File: src/rtl/spi_command_decoder.sv
// SPI command decoder: turns bytes from the SPI driver into capture and
// readout control. It also produces the reply byte for the next transfer.
module spi_command_decoder #(
    parameter logic [7:0] ACK_BYTE = 8'hA5,
    parameter logic [7:0] ERR_BYTE = 8'hEE
) (
    input  logic       sys_clk,
    input  logic       reset,
    input  logic [7:0] command_byte,
    input  logic       cmd_valid,
    input  logic       capture_busy,
    output logic [7:0] response_byte,
    output logic       data_transfer,
    output logic       capture_start,
    output logic       readout_done,
    output logic [1:0] state_dbg
);

    localparam logic [7:0] CMD_NOP           = 8'h00;
    localparam logic [7:0] CMD_STATUS        = 8'h01;
    localparam logic [7:0] CMD_START_CAPTURE = 8'h10;
    localparam logic [7:0] CMD_START_READOUT = 8'h20;
    localparam logic [7:0] CMD_STOP_READOUT  = 8'h30;

    typedef enum logic [1:0] {
        IDLE    = 2'd0,
        LEN_HI  = 2'd1,
        LEN_LO  = 2'd2,
        READOUT = 2'd3
    } state_t;

    state_t      state;
    logic [15:0] word_count;
    logic [16:0] byte_remaining;
    logic [16:0] len_bytes;

    // A readout carries two bytes per word. The multiply by 2 is done as a
    // shift. The 17-bit result holds 2 x 16'hFFFF without overflow.
    assign len_bytes = {word_count[15:8], command_byte, 1'b0};
    assign state_dbg = state;

    // Command FSM. All outputs are registered, and state changes only on cmd_valid.
    // NOTE: non-blocking assignments throughout, so every branch reads the pre-edge values.
    always_ff @(posedge sys_clk or negedge reset) begin
        if (!reset) begin
            state          <= IDLE;
            response_byte  <= 8'h00;
            data_transfer  <= 1'b0;
            capture_start  <= 1'b0;
            readout_done   <= 1'b0;
            word_count     <= 16'h0000;
            byte_remaining <= 17'd0;
        end else begin
            capture_start <= 1'b0;
            readout_done  <= 1'b0;
            if (cmd_valid) begin
                case (state)
                    IDLE: begin
                        case (command_byte)
                            CMD_NOP:    response_byte <= 8'h00;
                            CMD_STATUS: response_byte <= {6'b0, data_transfer, capture_busy};
                            CMD_START_CAPTURE: begin
                                if (capture_busy) begin
                                    response_byte <= ERR_BYTE;
                                end else begin
                                    capture_start <= 1'b1;
                                    response_byte <= ACK_BYTE;
                                end
                            end
                            CMD_START_READOUT: begin
                                response_byte <= ACK_BYTE;
                                state         <= LEN_HI;
                            end
                            default:    response_byte <= ERR_BYTE;
                        endcase
                    end
                    LEN_HI: begin
                        word_count[15:8] <= command_byte;
                        response_byte    <= 8'h00;
                        state            <= LEN_LO;
                    end
                    LEN_LO: begin
                        word_count[7:0] <= command_byte;
                        byte_remaining  <= len_bytes;
                        if (len_bytes != 17'd0) begin
                            data_transfer <= 1'b1;
                            response_byte <= ACK_BYTE;
                            state         <= READOUT;
                        end else begin
                            response_byte <= ERR_BYTE;
                            state         <= IDLE;
                        end
                    end
                    READOUT: begin
                        if (command_byte == CMD_STOP_READOUT) begin
                            byte_remaining <= 17'd0;
                            data_transfer  <= 1'b0;
                            readout_done   <= 1'b1;
                            response_byte  <= ACK_BYTE;
                            state          <= IDLE;
                        end else begin
                            // Every other byte, including start commands, is padding.
                            byte_remaining <= byte_remaining - 17'd1;
                            response_byte  <= 8'h00;
                            if (byte_remaining == 17'd1) begin
                                data_transfer <= 1'b0;
                                readout_done  <= 1'b1;
                                state         <= IDLE;
                            end
                        end
                    end
                    default: state <= IDLE;
                endcase
            end
        end
    end

    // The count reaches zero on the same edge that leaves READOUT, so a
    // padding byte never arrives while the count is already zero.
    a_no_wrap: assert property (@(posedge sys_clk) disable iff (!reset)
        (state == READOUT && cmd_valid && command_byte != CMD_STOP_READOUT)
        |-> byte_remaining != 17'd0);

    // The count starts at twice the programmed word count and only goes down.
    a_bounded: assert property (@(posedge sys_clk) disable iff (!reset)
        (state == READOUT) |-> byte_remaining <= {word_count, 1'b0});

endmodule

File: config.mk
export PLATFORM = ihp-sg13g2
export DESIGN_NAME = spi_command_decoder
export DESIGN_NICKNAME = d
export VERILOG_FILES = /design/src/rtl/spi_command_decoder.sv
export SDC_FILE = /design/constraint.sdc
export NUM_CORES = 1
export LEC_CHECK = 0
export ABC_AREA = 1
export BUFFER_PORTS_ARGS = -buffer_cell sg13g2_buf_2
export CAP_MARGIN = 25
export CORE_UTILIZATION = 50
export DETAILED_ROUTE_END_ITERATION = 12
export PLACE_DENSITY = 0.71
export SLEW_MARGIN = 20
export SYNTH_ARGS = -nofsm -noshare
export SYNTH_HDL_FRONTEND = slang
export SYNTH_SLANG_ARGS = --single-unit
File: constraint.sdc
create_clock -name sys_clk -period 1.6 [get_ports sys_clk]
set_clock_uncertainty 0.2 [all_clocks]
set_input_delay 0.08 -clock sys_clk [delete_from_list [all_inputs] [get_ports sys_clk]]
set_output_delay 0.08 -clock sys_clk [all_outputs]
set_load 0.01 [all_outputs]
==> After elaboration in Yosys (flattened, before gate mapping) <==
Cells that the tools add are included.
{ "word_totals": {"reg_bits": 38, "in_bits": 12, "out_inout_bits": 13, "wordCells": 51} }
{ "op_classes": {"add_sub_neg": 1, "n_eq_ne": 11, "n_mux": 24, "reduce_logical": 8} }
{ "ops": {"columns": ["cell", "n"], "rows": [
  ["$pmux W8 S4", 2],
  ["$pmux W17 S2", 1],
  ["$eq A17 B1 Y1 const B", 1],
  ["$mux W17", 1],
  ["$reduce_bool A17 Y1", 1],
  ["$sub A17 B1 Y17 const B", 1],
  ["$eq A8 B6 Y1 const B", 2],
  ["$mux W7", 2],
  ["$mux W1", 11],
  ["$eq A8 B1 Y1 const B", 1],
  ["$eq A8 B5 Y1 const B", 1],
  ["$logic_not A8 Y1", 1],
  ["$mux W2", 4],
  ["$mux W8", 1],
  ["$pmux W2 S4", 1],
  ["$eq A2 B2 Y1 const B", 2],
  ["$reduce_and A2 Y1", 2],
  ["$reduce_and A4 Y1", 1],
  ["$ne A3 B3 Y1 const B", 1],
  ["$reduce_and A3 Y1", 1],
  ["$eq A2 B1 Y1 const B", 1],
  ["$logic_not A2 Y1", 1],
  ["$ne A2 B1 Y1 const B", 1],
  ["$ne A2 B2 Y1 const B", 1],
  ["other kinds (2)", 2]
]} }

==> Longest topological paths before layout <==
Gate-level depths: netlist (run 1).
{ "depth": {"ltp_word": 5, "depth_mapped": 9, "depth_no_buf": 9} }

==> Worst setup path before layout (run 1) <==
OpenSTA, ideal clock, no wires.
{ "synth_path": {"path_kind": "register -> register", "from": "register byte_remaining[0]", "to": "register byte_remaining[12]", "setup_ns": 0.121, "t_arrival_ns": 0.930, "t_required_ns": 1.279, "path_slack_ns": 0.349, "stages_incl_launch_ff": 7, "path_buffers": 0, "synth_period_minus_slack_ns": 1.251, "path_cell_list": "dfrbpq_1 > nor2_2 > nand3_1 > nor2_2 > nand3_1 > a21o_1 > a21oi_2"} }
{ "synth_between": {"elab_chain_len": 3} }
{ "synth_rtl": {"columns": ["item", "line", "rtl"], "rows": [
  ["from (decl)", "34", "logic [16:0] byte_remaining;"],
  ["from (signal assigned)", "84", "byte_remaining <= len_bytes;"],
  ["from (signal assigned)", "103", "byte_remaining <= byte_remaining - 17'd1;"],
  ["$sub A17 B1 Y17", "103", null],
  ["$mux W17", "95", "if (command_byte == CMD_STOP_READOUT) begin"],
  ["$pmux W17 S2", "57", "case (state)"]
]} }
No other way between the ends.
A chain may end at the register's enable or synchronous reset.

==> Worst setup path in the final report (run 1) <==
{ "layout_path": {"from": "input port command_byte[6]", "to": "register byte_remaining[6]"} }
{ "layout_between": {"elab_chain_len": 3} }
{ "layout_rtl": {"columns": ["item", "line", "rtl"], "rows": [
  ["from (decl)", "9", "input logic [7:0] command_byte,"],
  ["$eq A8 B6 Y1", "95", null],
  ["$mux W17", "95", null],
  ["$pmux W17 S2", "57", null]
]} }
No other way between the ends.

==> flow_metrics.py, run 1 <==
metrics = {
    "routing": {
        "wl_per_cell_um": 20.81,
        "wirelength_mm": 6.950,
        "wl_metal2_mm": 3.602,
        "firstDrtPassIters": 4,
        "drc_errors": 0,
        "via_count": 1918,
        "avgViaCountPerCell": 5.743,
        "detail_route.iter0.violations": 59,
        "route.metal4.wl_um": 89,
        "wl_metal3_mm": 3.259,
        "ant_nets": 0,
    },
    "clocking": {
        "clkSlewWorstSetupHoldPaths_ps": 40,
        "tritoncts": "done",
        "clockBufferDepth": 2,
        "htreeDepth": 3,
        "cts_buffers": 9,
        "root_buffer": "buf_4",
        "cts_sinks": 34,
        "clk_latency_ps": 220,
        "postCtsSetupBuffers": 0,
    },
    "synth": {
        "syn_avg_cell_area_um2": 13.24,
        "synth_top_area_cell": "dfrbpq_1",
        "synth_seq_cells": 34,
        "ys_warn_count": 1,
        "synthFlopType": "dfrbpq_1",
        "syn_area_um2": 3669,
        "syn-num-nets": 289,
        "yosysTopAreaCellShare_pct": 45.41,
        "synthCells": 277,
        "ys_seq_area_share_pct": 45.41,
        "yosys.cell_types.count": 25,
        "synthTopCellsByArea": "dfrbpq_1 45%, nand2_1 10%, nor2_1 6.5%",
    },
    "timing": {
        "tns_ps": 0,
        "setup_viol": 0,
        "finalCriticalPeriod_ps": 1493,
        "relSlewSlack_pct": 90.51,
        "slew_violations": 0,
        "fmax_mhz": 669.8,
        "finalCritPeriodShare_pct": 93.31,
        "worst_slack_ps": 107.1,
        "drv_fanout": 0,
        "rsz0062_at_grt": "false",
        "hold_viol_final": 0,
        "worst_pin_slew_ps": 238.0,
    },
    "outcome": {
        "status": "completed",
    },
    "grt": {
        "grt_usage_pct": 7.085,
        "grt_pass1_wl_mm": 11.59,
        "grt_overflow": 0,
        "grt_antenna_before_repair": 0,
        "grt_pass1_vias": 2081,
        "grt_max_degree": 9,
    },
    "pwr": {
        "p_seq_share_pct": 57.0,
        "pwr-share-clk_pct": 13.4,
        "p_comb_share_pct": 29.7,
        "leakage_nw": 189.1,
        "switchingPower_uw": 945.7,
        "power_density_nw_per_um2": 741.9,
        "power.internal_mw": 2.251,
        "switching_share_pct": 29.58,
        "worst_ir_drop_vdd_uv": 5601,
    },
    "die": {
        "ioPinCount": 25,
        "die_w_um": 120.7,
        "core_area_um2": 7065,
        "die_height_um": 120.7,
        "row_count": 22,
        "dieArea_um2": 14560,
        "start_util_pct": 51.93,
        "taps": 0,
    },
    "worst_setup_path": {
        "crit_path_end": "byte_remaining[6]",
        "cp.required_ps": 1490,
        "rrSetupSlack_ps": 200,
        "timing.rr.start": "byte_remaining[4]",
        "critPathLaunch": "command_byte[6]",
        "path_class": "primary input to flop",
        "arrival_ps": 1390,
        "end_kind": "flop",
        "cp_max_fo": 6,
        "r2r_end": "byte_remaining[13]",
        "reg2regPathDepth": 8,
        "cp-start-kind": "primary input",
    },
    "worst_hold_path": {
        "min_from": "command_byte[1]",
        "hold_class": "primary input to flop",
        "hold_depth": 6,
    },
    "placement": {
        "hpwl_mm": 5.263,
        "dpl_worst_slack_ps": 154.3,
        "io_buffers": 23,
        "gp_congestion": 0.4873,
    },
    "cells_and_area": {
        "fillers": 397,
        "areaGrowthSynthToFinish_pct": 17.46,
        "fin_nets": 342,
        "drive_gt1_share_pct": 12.57,
        "n_antenna_cell": 0,
    },
    "run": {
        "maxCapViolations": 0,
    },
}
critical path, stage by stage:
cell	delay, ps
dlygate4sd3_1	360
buf_2	80
nor3_1	130
nand2_1	140
nor2b_2	100
a21oi_1	180
buf_1	170
o21ai_1	60
a22oi_1	70
timing repair:
action                                  CTS  global route
gates resized for setup                   0             3
endpoints found under the setup margin    0            11
hold buffers                             14             0
endpoints found under the hold margin    28             0
layout make-up:
cell class,instances,area [um2],share of cell area (%)
Clock buffer,9,130.6,3.032
Clock inverter,6,32.66,0.7579
Inverter,35,190.5,4.421
Multi-Input combinational cell,195,1724,40.00
Sequential cell,34,1666,38.65
Tie cell,1,7.258,0.1684
Timing Repair Buffer,54,558.8,12.97
logic make-up after synthesis:
family / Yosys count / share of synthesized area [%]
AND/OR/NAND/NOR: 137 / 30.52
AO/OA/AOI/OAI: 54 / 14.19
buffers and inverters: 47 / 7.815
flip-flops: 34 / 45.41
multiplexers: 3 / 1.484
XOR/XNOR: 1 / 0.3957
other: 1 / 0.1978
state kept, by name, indices dropped and copies added (netlist names):
| register | flops |
|---|---|
| byte_remaining | 17 |
| capture_start | 1 |
| data_transfer | 1 |
| readout_done | 1 |
| response_byte | 4 |
| state_dbg | 2 |
| word_count | 8 |
worst min path at each step:
stage                                    end
after floorplan            byte_remaining[0]
after CTS                   response_byte[5]
after global routing        response_byte[5]
after detailed placement  byte_remaining[11]
after global placement     byte_remaining[7]
final                       response_byte[5]
metal layers:
layer	vias up	global-route usage [%]	part of all wire, %
Metal5	-	0	0
Metal1	1040	-	-
Metal4	0	0	1.3
Metal2	862	17.20	52
Metal3	16	11.75	47
cell usage in the layout, fill, tap and decap left out, types with 13 or more instances in the layout:
| cell type | n |
|---|---|
| nor2_1 | 33 |
| nand2_1 | 51 |
| a21oi_1 | 23 |
| buf_2 | 23 |
| nand3_1 | 17 |
| o21ai_1 | 18 |
| inv_1 | 41 |
| dlygate4sd3_1 | 13 |
| buf_1 | 17 |
| dfrbpq_1 | 34 |
through the flow:
step	power [mW]	hold WS [ps]	std cells	cell area [um2]	utilization [%]
detailed placement	2.739	80.98	306	3919	55.47
floorplan	2.442	-22.99	277	3669	-
CTS	3.199	24.95	335	4311	61.02
global placement	2.722	84.36	306	3919	55.47
finish	3.197	22.70	334	4309	60.99
global route	3.412	38.59	334	4309	60.99
power by group through the flow:
stage | sequential, mW | clock [mW] | combinational [mW]
after floorplan | 1.79 | 0 | 0.654
after global placement | 1.83 | 0 | 0.893
after detailed placement | 1.83 | 0 | 0.906
after CTS | 1.82 | 0.433 | 0.945
after global routing | 1.86 | 0.475 | 1.08
final | 1.82 | 0.428 | 0.948
Yosys cell counts, types with 5 or more instances:
cell and instances:
nor3_1 12, nand4_1 5, nor2b_1 8, dfrbpq_1 34, o21ai_1 18, nor2_1 33
a21oi_1 23, a22oi_1 10, inv_1 35, nand3_1 17, buf_1 10, nand2_1 52
(Power assumes the default switching activity.)
==> inputs of run 2 (changes only) <==
--- a/config.mk
+++ b/config.mk
@@ -11,6 +11,7 @@
 export CORE_UTILIZATION = 50
 export DETAILED_ROUTE_END_ITERATION = 12
 export PLACE_DENSITY = 0.71
+export RECOVER_POWER = 25
 export SLEW_MARGIN = 20
 export SYNTH_ARGS = -nofsm -noshare
 export SYNTH_HDL_FRONTEND = slang
==> run 2 against run 1 <==
Net effect: core utilization decreased by 0.39 points; combinational power decreased by 2%; sequential power about the same; hold slack about the same; design area decreased by 0.63%; highest routed layer unchanged; critical path depth unchanged; first-iteration DRC count increased by 10%; count of clock-buffer cells in the layout unchanged.
==> flow_metrics.py, run 2 (synthesis gave the netlist of run 1 again) <==
metrics = {
    "outcome": {
        "status": "completed",
    },
    "timing": {
        "relSlewSlack_pct": 90.51,
        "finalCriticalPeriod_ps": 1492,
        "slew_violations": 0,
        "setup_viol": 0,
        "rsz0062_at_grt": "false",
        "whs_ps": 22.68,
        "fmax_mhz": 670.0,
        "finalCritPeriodShare_pct": 93.28,
        "tns_ps": 0,
        "drv_fanout": 0,
        "hold_viol_final": 0,
        "worst_slack_ps": 107.5,
        "worst_pin_slew_ps": 238.0,
    },
    "worst_hold_path": {
        "hold_class": "primary input to flop",
        "min_from": "command_byte[1]",
        "hold-path-endpoint": "response_byte[5]",
        "hold_depth": 6,
    },
    "worst_setup_path": {
        "worst_path_max_delay_cell": "dlygate4sd3_1",
        "arrival_ps": 1390,
        "cp-start-kind": "primary input",
        "r2r_end": "byte_remaining[13]",
        "timing.rr.start": "byte_remaining[4]",
        "cp_max_fo": 6,
        "crit_path_max_incr_delay_ps": 360,
        "critPathLaunch": "command_byte[6]",
        "path_cells": "dlygate4sd3_1 -> buf_2 -> nor3_1 -> nand2_1 -> nor2b_2 -> a21oi_1 -> buf_1 -> o21ai_1 -> a22oi_1",
        "rrSetupSlack_ps": 200,
        "cp.required_ps": 1490,
        "path_class": "primary input to flop",
        "end_kind": "flop",
        "reg2regPathDepth": 8,
    },
    "grt": {
        "grt_usage_pct": 7.085,
        "grt_max_degree": 9,
        "grt_pass1_wl_mm": 11.59,
        "grt_antenna_before_repair": 0,
        "grt_pass1_vias": 2081,
        "grt_overflow": 0,
    },
    "die": {
        "row_count": 22,
        "die_height_um": 120.7,
        "core_area_um2": 7065,
        "die_w_um": 120.7,
        "taps": 0,
        "ioPinCount": 25,
        "start_util_pct": 51.93,
        "dieArea_um2": 14560,
    },
    "cells_and_area": {
        "layout.cells.non_filler": 334,
        "final_cell_mix": "51 x nand2_1, 41 x inv_1, 34 x dfrbpq_1",
        "regArea_um2": 1666,
        "fillers": 401,
        "utilization_pct": 60.61,
        "multi_input_area_um2": 1724,
        "fin_nets": 342,
        "final_common_cell": "nand2_1",
        "areaGrowthSynthToFinish_pct": 16.72,
        "stdcell_area_um2": 4282,
        "drive_gt1_share_pct": 8.982,
        "n_antenna_cell": 0,
        "regMostFlops": "byte_remaining",
        "reg_top3": "byte_remaining x17, word_count x8, response_byte x4",
        "largest_reg_flops": 17,
    },
    "placement": {
        "io_buffers": 23,
        "dp.cells": 306,
        "gp_congestion": 0.4873,
        "dpl_worst_slack_ps": 154.3,
        "place_area_um2": 3919,
        "hpwl_mm": 5.263,
    },
    "clocking": {
        "clkSlewWorstSetupHoldPaths_ps": 40,
        "postCtsSetupBuffers": 0,
        "clockBufferDepth": 2,
        "clk_latency_ps": 220,
        "cts_sinks": 34,
        "htreeDepth": 3,
        "root_buffer": "buf_4",
        "cts_buffers": 9,
        "tritoncts": "done",
    },
    "pwr": {
        "worst_ir_drop_vdd_uv": 4949,
        "p_total_mw": 3.180,
        "leakage_nw": 189.7,
        "power_density_nw_per_um2": 742.6,
    },
    "routing": {
        "wirelength_mm": 6.948,
        "drc_errors": 0,
        "wl_per_cell_um": 20.80,
        "firstDrtPassIters": 4,
        "via_count": 1920,
        "avgViaCountPerCell": 5.749,
        "detail_route.iter0.violations": 65,
        "ant_nets": 0,
    },
    "run": {
        "maxCapViolations": 0,
    },
}
==> run 2: cell types whose count changed in the layout (fill, tap and decap cells not counted) <==
cell	change
buf_4	-1
buf_1	+12
buf_2	-11
==> run 2: how the worst max path moves through the flow <==
stage                    endpoint  cells past startpoint
2_1_floorplan  byte_remaining[12]                      6
3_3_place_gp         state_dbg[0]                     10
3_5_place_dp         state_dbg[0]                     10
4_1_cts             capture_start                      8
5_1_grt              state_dbg[1]                     11
6_report        byte_remaining[6]                      9
==> run 2: timing repair <==
action	4_1_cts	5_1_grt
gates resized for setup	0	3
hold buffers	14	0
setup endpoints to repair	0	11
endpoints found under the hold margin	28	0
==> run 2: final cells by class <==
class                   count  area share [%]
repair buffers             54           12.42
flip-flops and latches     34           38.90
inverters                  35           4.449
tie cells                   1          0.1695
clock buffers               9           3.051
clock inverters             6          0.7627
multi-input cells         195           40.25
==> run 2: power breakdown <==
group	switching, mW	internal (mW)
combinational	0.550	0.381
sequential	0.184	1.64
clock	0.210	0.217
total	0.945	2.23
==> run 2: worst max-delay path: cells and delay by family <==
kind	cells	cell delay, ps
AND/OR/NAND/NOR	3	370
buffers and inverters	3	610
AO/OA/AOI/OAI	3	310
==> run 2: per-layer routing <==
metal   global-route usage, %  vias to the layer above  wire length [um]
Metal1                      -                     1040                 -
Metal2                  17.20                      864              3589
Metal3                  11.75                       16              3266
Metal4                      0                        0                92
Metal5                      0                        -                 0
==> inputs of run 3 (changes only) <==
--- a/config.mk
+++ b/config.mk
@@ -6,11 +6,12 @@
 export NUM_CORES = 1
 export LEC_CHECK = 0
 export ABC_AREA = 1
+export ABC_CLOCK_PERIOD_IN_PS = 1200
 export BUFFER_PORTS_ARGS = -buffer_cell sg13g2_buf_2
 export CAP_MARGIN = 25
-export CORE_UTILIZATION = 50
+export CORE_UTILIZATION = 53
 export DETAILED_ROUTE_END_ITERATION = 12
-export PLACE_DENSITY = 0.71
+export PLACE_DENSITY = 0.78
 export RECOVER_POWER = 25
 export SLEW_MARGIN = 20
 export SYNTH_ARGS = -nofsm -noshare
==> constraint.sdc (replaced) <==
create_clock -name sys_clk -period 1.2 [get_ports sys_clk]
set_clock_uncertainty 0.2 [all_clocks]
set_input_delay 0.06 -clock sys_clk [delete_from_list [all_inputs] [get_ports sys_clk]]
set_output_delay 0.06 -clock sys_clk [all_outputs]
set_load 0.01 [all_outputs]
==> run 3 against run 2 <==
Net effect: the flow now finishes with violations (negative setup slack); sequential power rose by 32%; cell count rose by 23%; worst setup slack got worse by 210 ps; non-clock buffer count rose by 76; power rose by 49%; critical path type is now flop to flop; global-route usage rose by 1.9 points.
==> flow_metrics.py, run 3 (synthesis gave the netlist of run 1 again) <==
metrics = {
    "cells_and_area": {
        "final_cell_mix": "83 x buf_1, 48 x nand2_1, 38 x inv_1",
        "fillers": 271,
        "multi_input_area_um2": 1823,
        "n_antenna_cell": 0,
        "reg_top3": "byte_remaining x17, word_count x8, response_byte x4",
        "areaGrowthSynthToFinish_pct": 37.78,
        "final_common_cell": "buf_1",
        "stdcell_area_um2": 5055,
        "largest_reg_flops": 17,
        "utilization_pct": 77.13,
        "layout.cells.non_filler": 410,
        "drive_gt1_share_pct": 18.54,
        "regMostFlops": "byte_remaining",
        "fin_nets": 418,
        "regArea_um2": 1677,
    },
    "timing": {
        "slew_violations": 0,
        "worst_pin_slew_ps": 243.2,
        "fmax_mhz": 767.0,
        "drv_fanout": 0,
        "tns_ps": -838.8,
        "whs_ps": 2.026,
        "finalCritPeriodShare_pct": 108.6,
        "setup_viol": 12,
        "relSlewSlack_pct": 90.30,
        "worst_slack_ps": -103.8,
        "rsz0062_at_grt": "true",
        "finalCriticalPeriod_ps": 1304,
        "hold_viol_final": 0,
    },
    "placement": {
        "hpwl_mm": 6.061,
        "gp_congestion": 0.4760,
        "place_area_um2": 4389,
        "dpl_worst_slack_ps": -69.41,
        "dp.cells": 365,
        "io_buffers": 23,
    },
    "worst_setup_path": {
        "arrival_ps": 1200,
        "rrSetupSlack_ps": -100,
        "reg2regPathDepth": 9,
        "end_kind": "flop",
        "path_class": "flop to flop",
        "cp_max_fo": 3,
        "timing.rr.start": "byte_remaining[8]",
        "cp.required_ps": 1100,
        "cp-start-kind": "flop",
        "critPathLaunch": "byte_remaining[8]",
    },
    "pwr": {
        "leakage_nw": 130.6,
        "switchingPower_mw": 1.515,
        "p_comb_share_pct": 36.7,
        "p_seq_share_pct": 50.9,
        "p_total_mw": 4.743,
        "power_density_nw_per_um2": 938.2,
        "power.internal_mw": 3.228,
        "worst_ir_drop_vdd_uv": 9811,
        "pwr-share-clk_pct": 12.4,
        "switching_share_pct": 31.94,
    },
    "grt": {
        "grt_overflow": 0,
        "grt_usage_pct": 8.941,
        "grt_max_degree": 9,
        "grt_antenna_before_repair": 0,
        "grt_pass1_wl_mm": 14.06,
        "grt_pass1_vias": 2317,
    },
    "routing": {
        "via_count": 2417,
        "avgViaCountPerCell": 5.895,
        "wl_per_cell_um": 22.90,
        "firstDrtPassIters": 4,
        "drc_errors": 0,
        "ant_nets": 0,
        "wirelength_mm": 9.389,
        "detail_route.iter0.violations": 244,
    },
    "clocking": {
        "cts_buffers": 9,
        "root_buffer": "buf_4",
        "clockBufferDepth": 2,
        "htreeDepth": 3,
        "tritoncts": "done",
        "clk_latency_ps": 220,
        "cts_sinks": 34,
        "clkSlewWorstSetupHoldPaths_ps": 40,
    },
    "die": {
        "dieArea_um2": 13970,
        "row_count": 21,
        "taps": 0,
        "ioPinCount": 25,
        "core_area_um2": 6554,
        "die_height_um": 118.2,
        "start_util_pct": 55.98,
        "die_w_um": 118.2,
    },
    "worst_hold_path": {
        "min_from": "command_byte[5]",
        "hold_class": "primary input to flop",
        "hold_depth": 5,
    },
    "run": {
        "maxCapViolations": 0,
    },
    "outcome": {
        "failed_checks": "negative setup slack",
        "status": "finished, violations left",
    },
}
-- run 3: cell count changes in the layout (fill, tap and decap cells not counted), moves of 4 or more --
cell / delta
nor2_2: +7
nor3_1: -4
nor2_1: -7
nor3_2: +4
dlygate4sd3_1: +4
dfrbpq_1: -6
buf_1: +54
buf_2: +13
dfrbpq_2: +6
-- run 3: final cells by class --
type	instances	share of cell area (%)
inverter	35	3.877
clock inverter	6	0.6461
timing repair buffer	130	23.51
clock buffer	9	2.584
tie	1	0.1436
multi-input combinational	195	36.07
sequential	34	33.17
-- run 3: repair_timing --
item,CTS,global route
pin swaps,5,12
hold buffers,18,0
endpoints found under the hold margin,21,0
setup buffers,2,11
resized for setup,7,31
gates cloned,0,0
setup endpoints to repair,10,28
-- run 3: per-layer routing --
layer   wire length, um  up-vias  track usage [%]
Metal2             4735     1078            23.39
Metal3             3791      143            13.50
Metal5                0        -                0
Metal4              862        0           0.1360
Metal1                -     1196                -
-- run 3: worst max-delay path: stages (launching register included) --
cell      delay, ps
dfrbpq_1        190
nor2_1           80
nand3_1         140
buf_1           100
inv_1            40
nand3_1         120
nor2b_2         130
nor2_2           80
nand2_1          70
o21ai_1          40
-- run 3: worst paths after layout --
check,endpoint
hold / removal,byte_remaining[4]
setup / recovery,state_dbg[0]
hold reg to reg,response_byte[6]
max in group asynchronous,byte_remaining[11]
min in group asynchronous,readout_done
setup reg to reg,state_dbg[0]
-- run 3: power by group through the flow --
stage | combinational (mW) | sequential (mW) | clock, mW
after floorplan | 0.877 | 2.39 | 0
after global placement | 1.46 | 2.38 | 0
after detailed placement | 1.51 | 2.39 | 0
after CTS | 1.58 | 2.39 | 0.588
after global routing | 1.92 | 2.45 | 0.649
final | 1.74 | 2.41 | 0.588
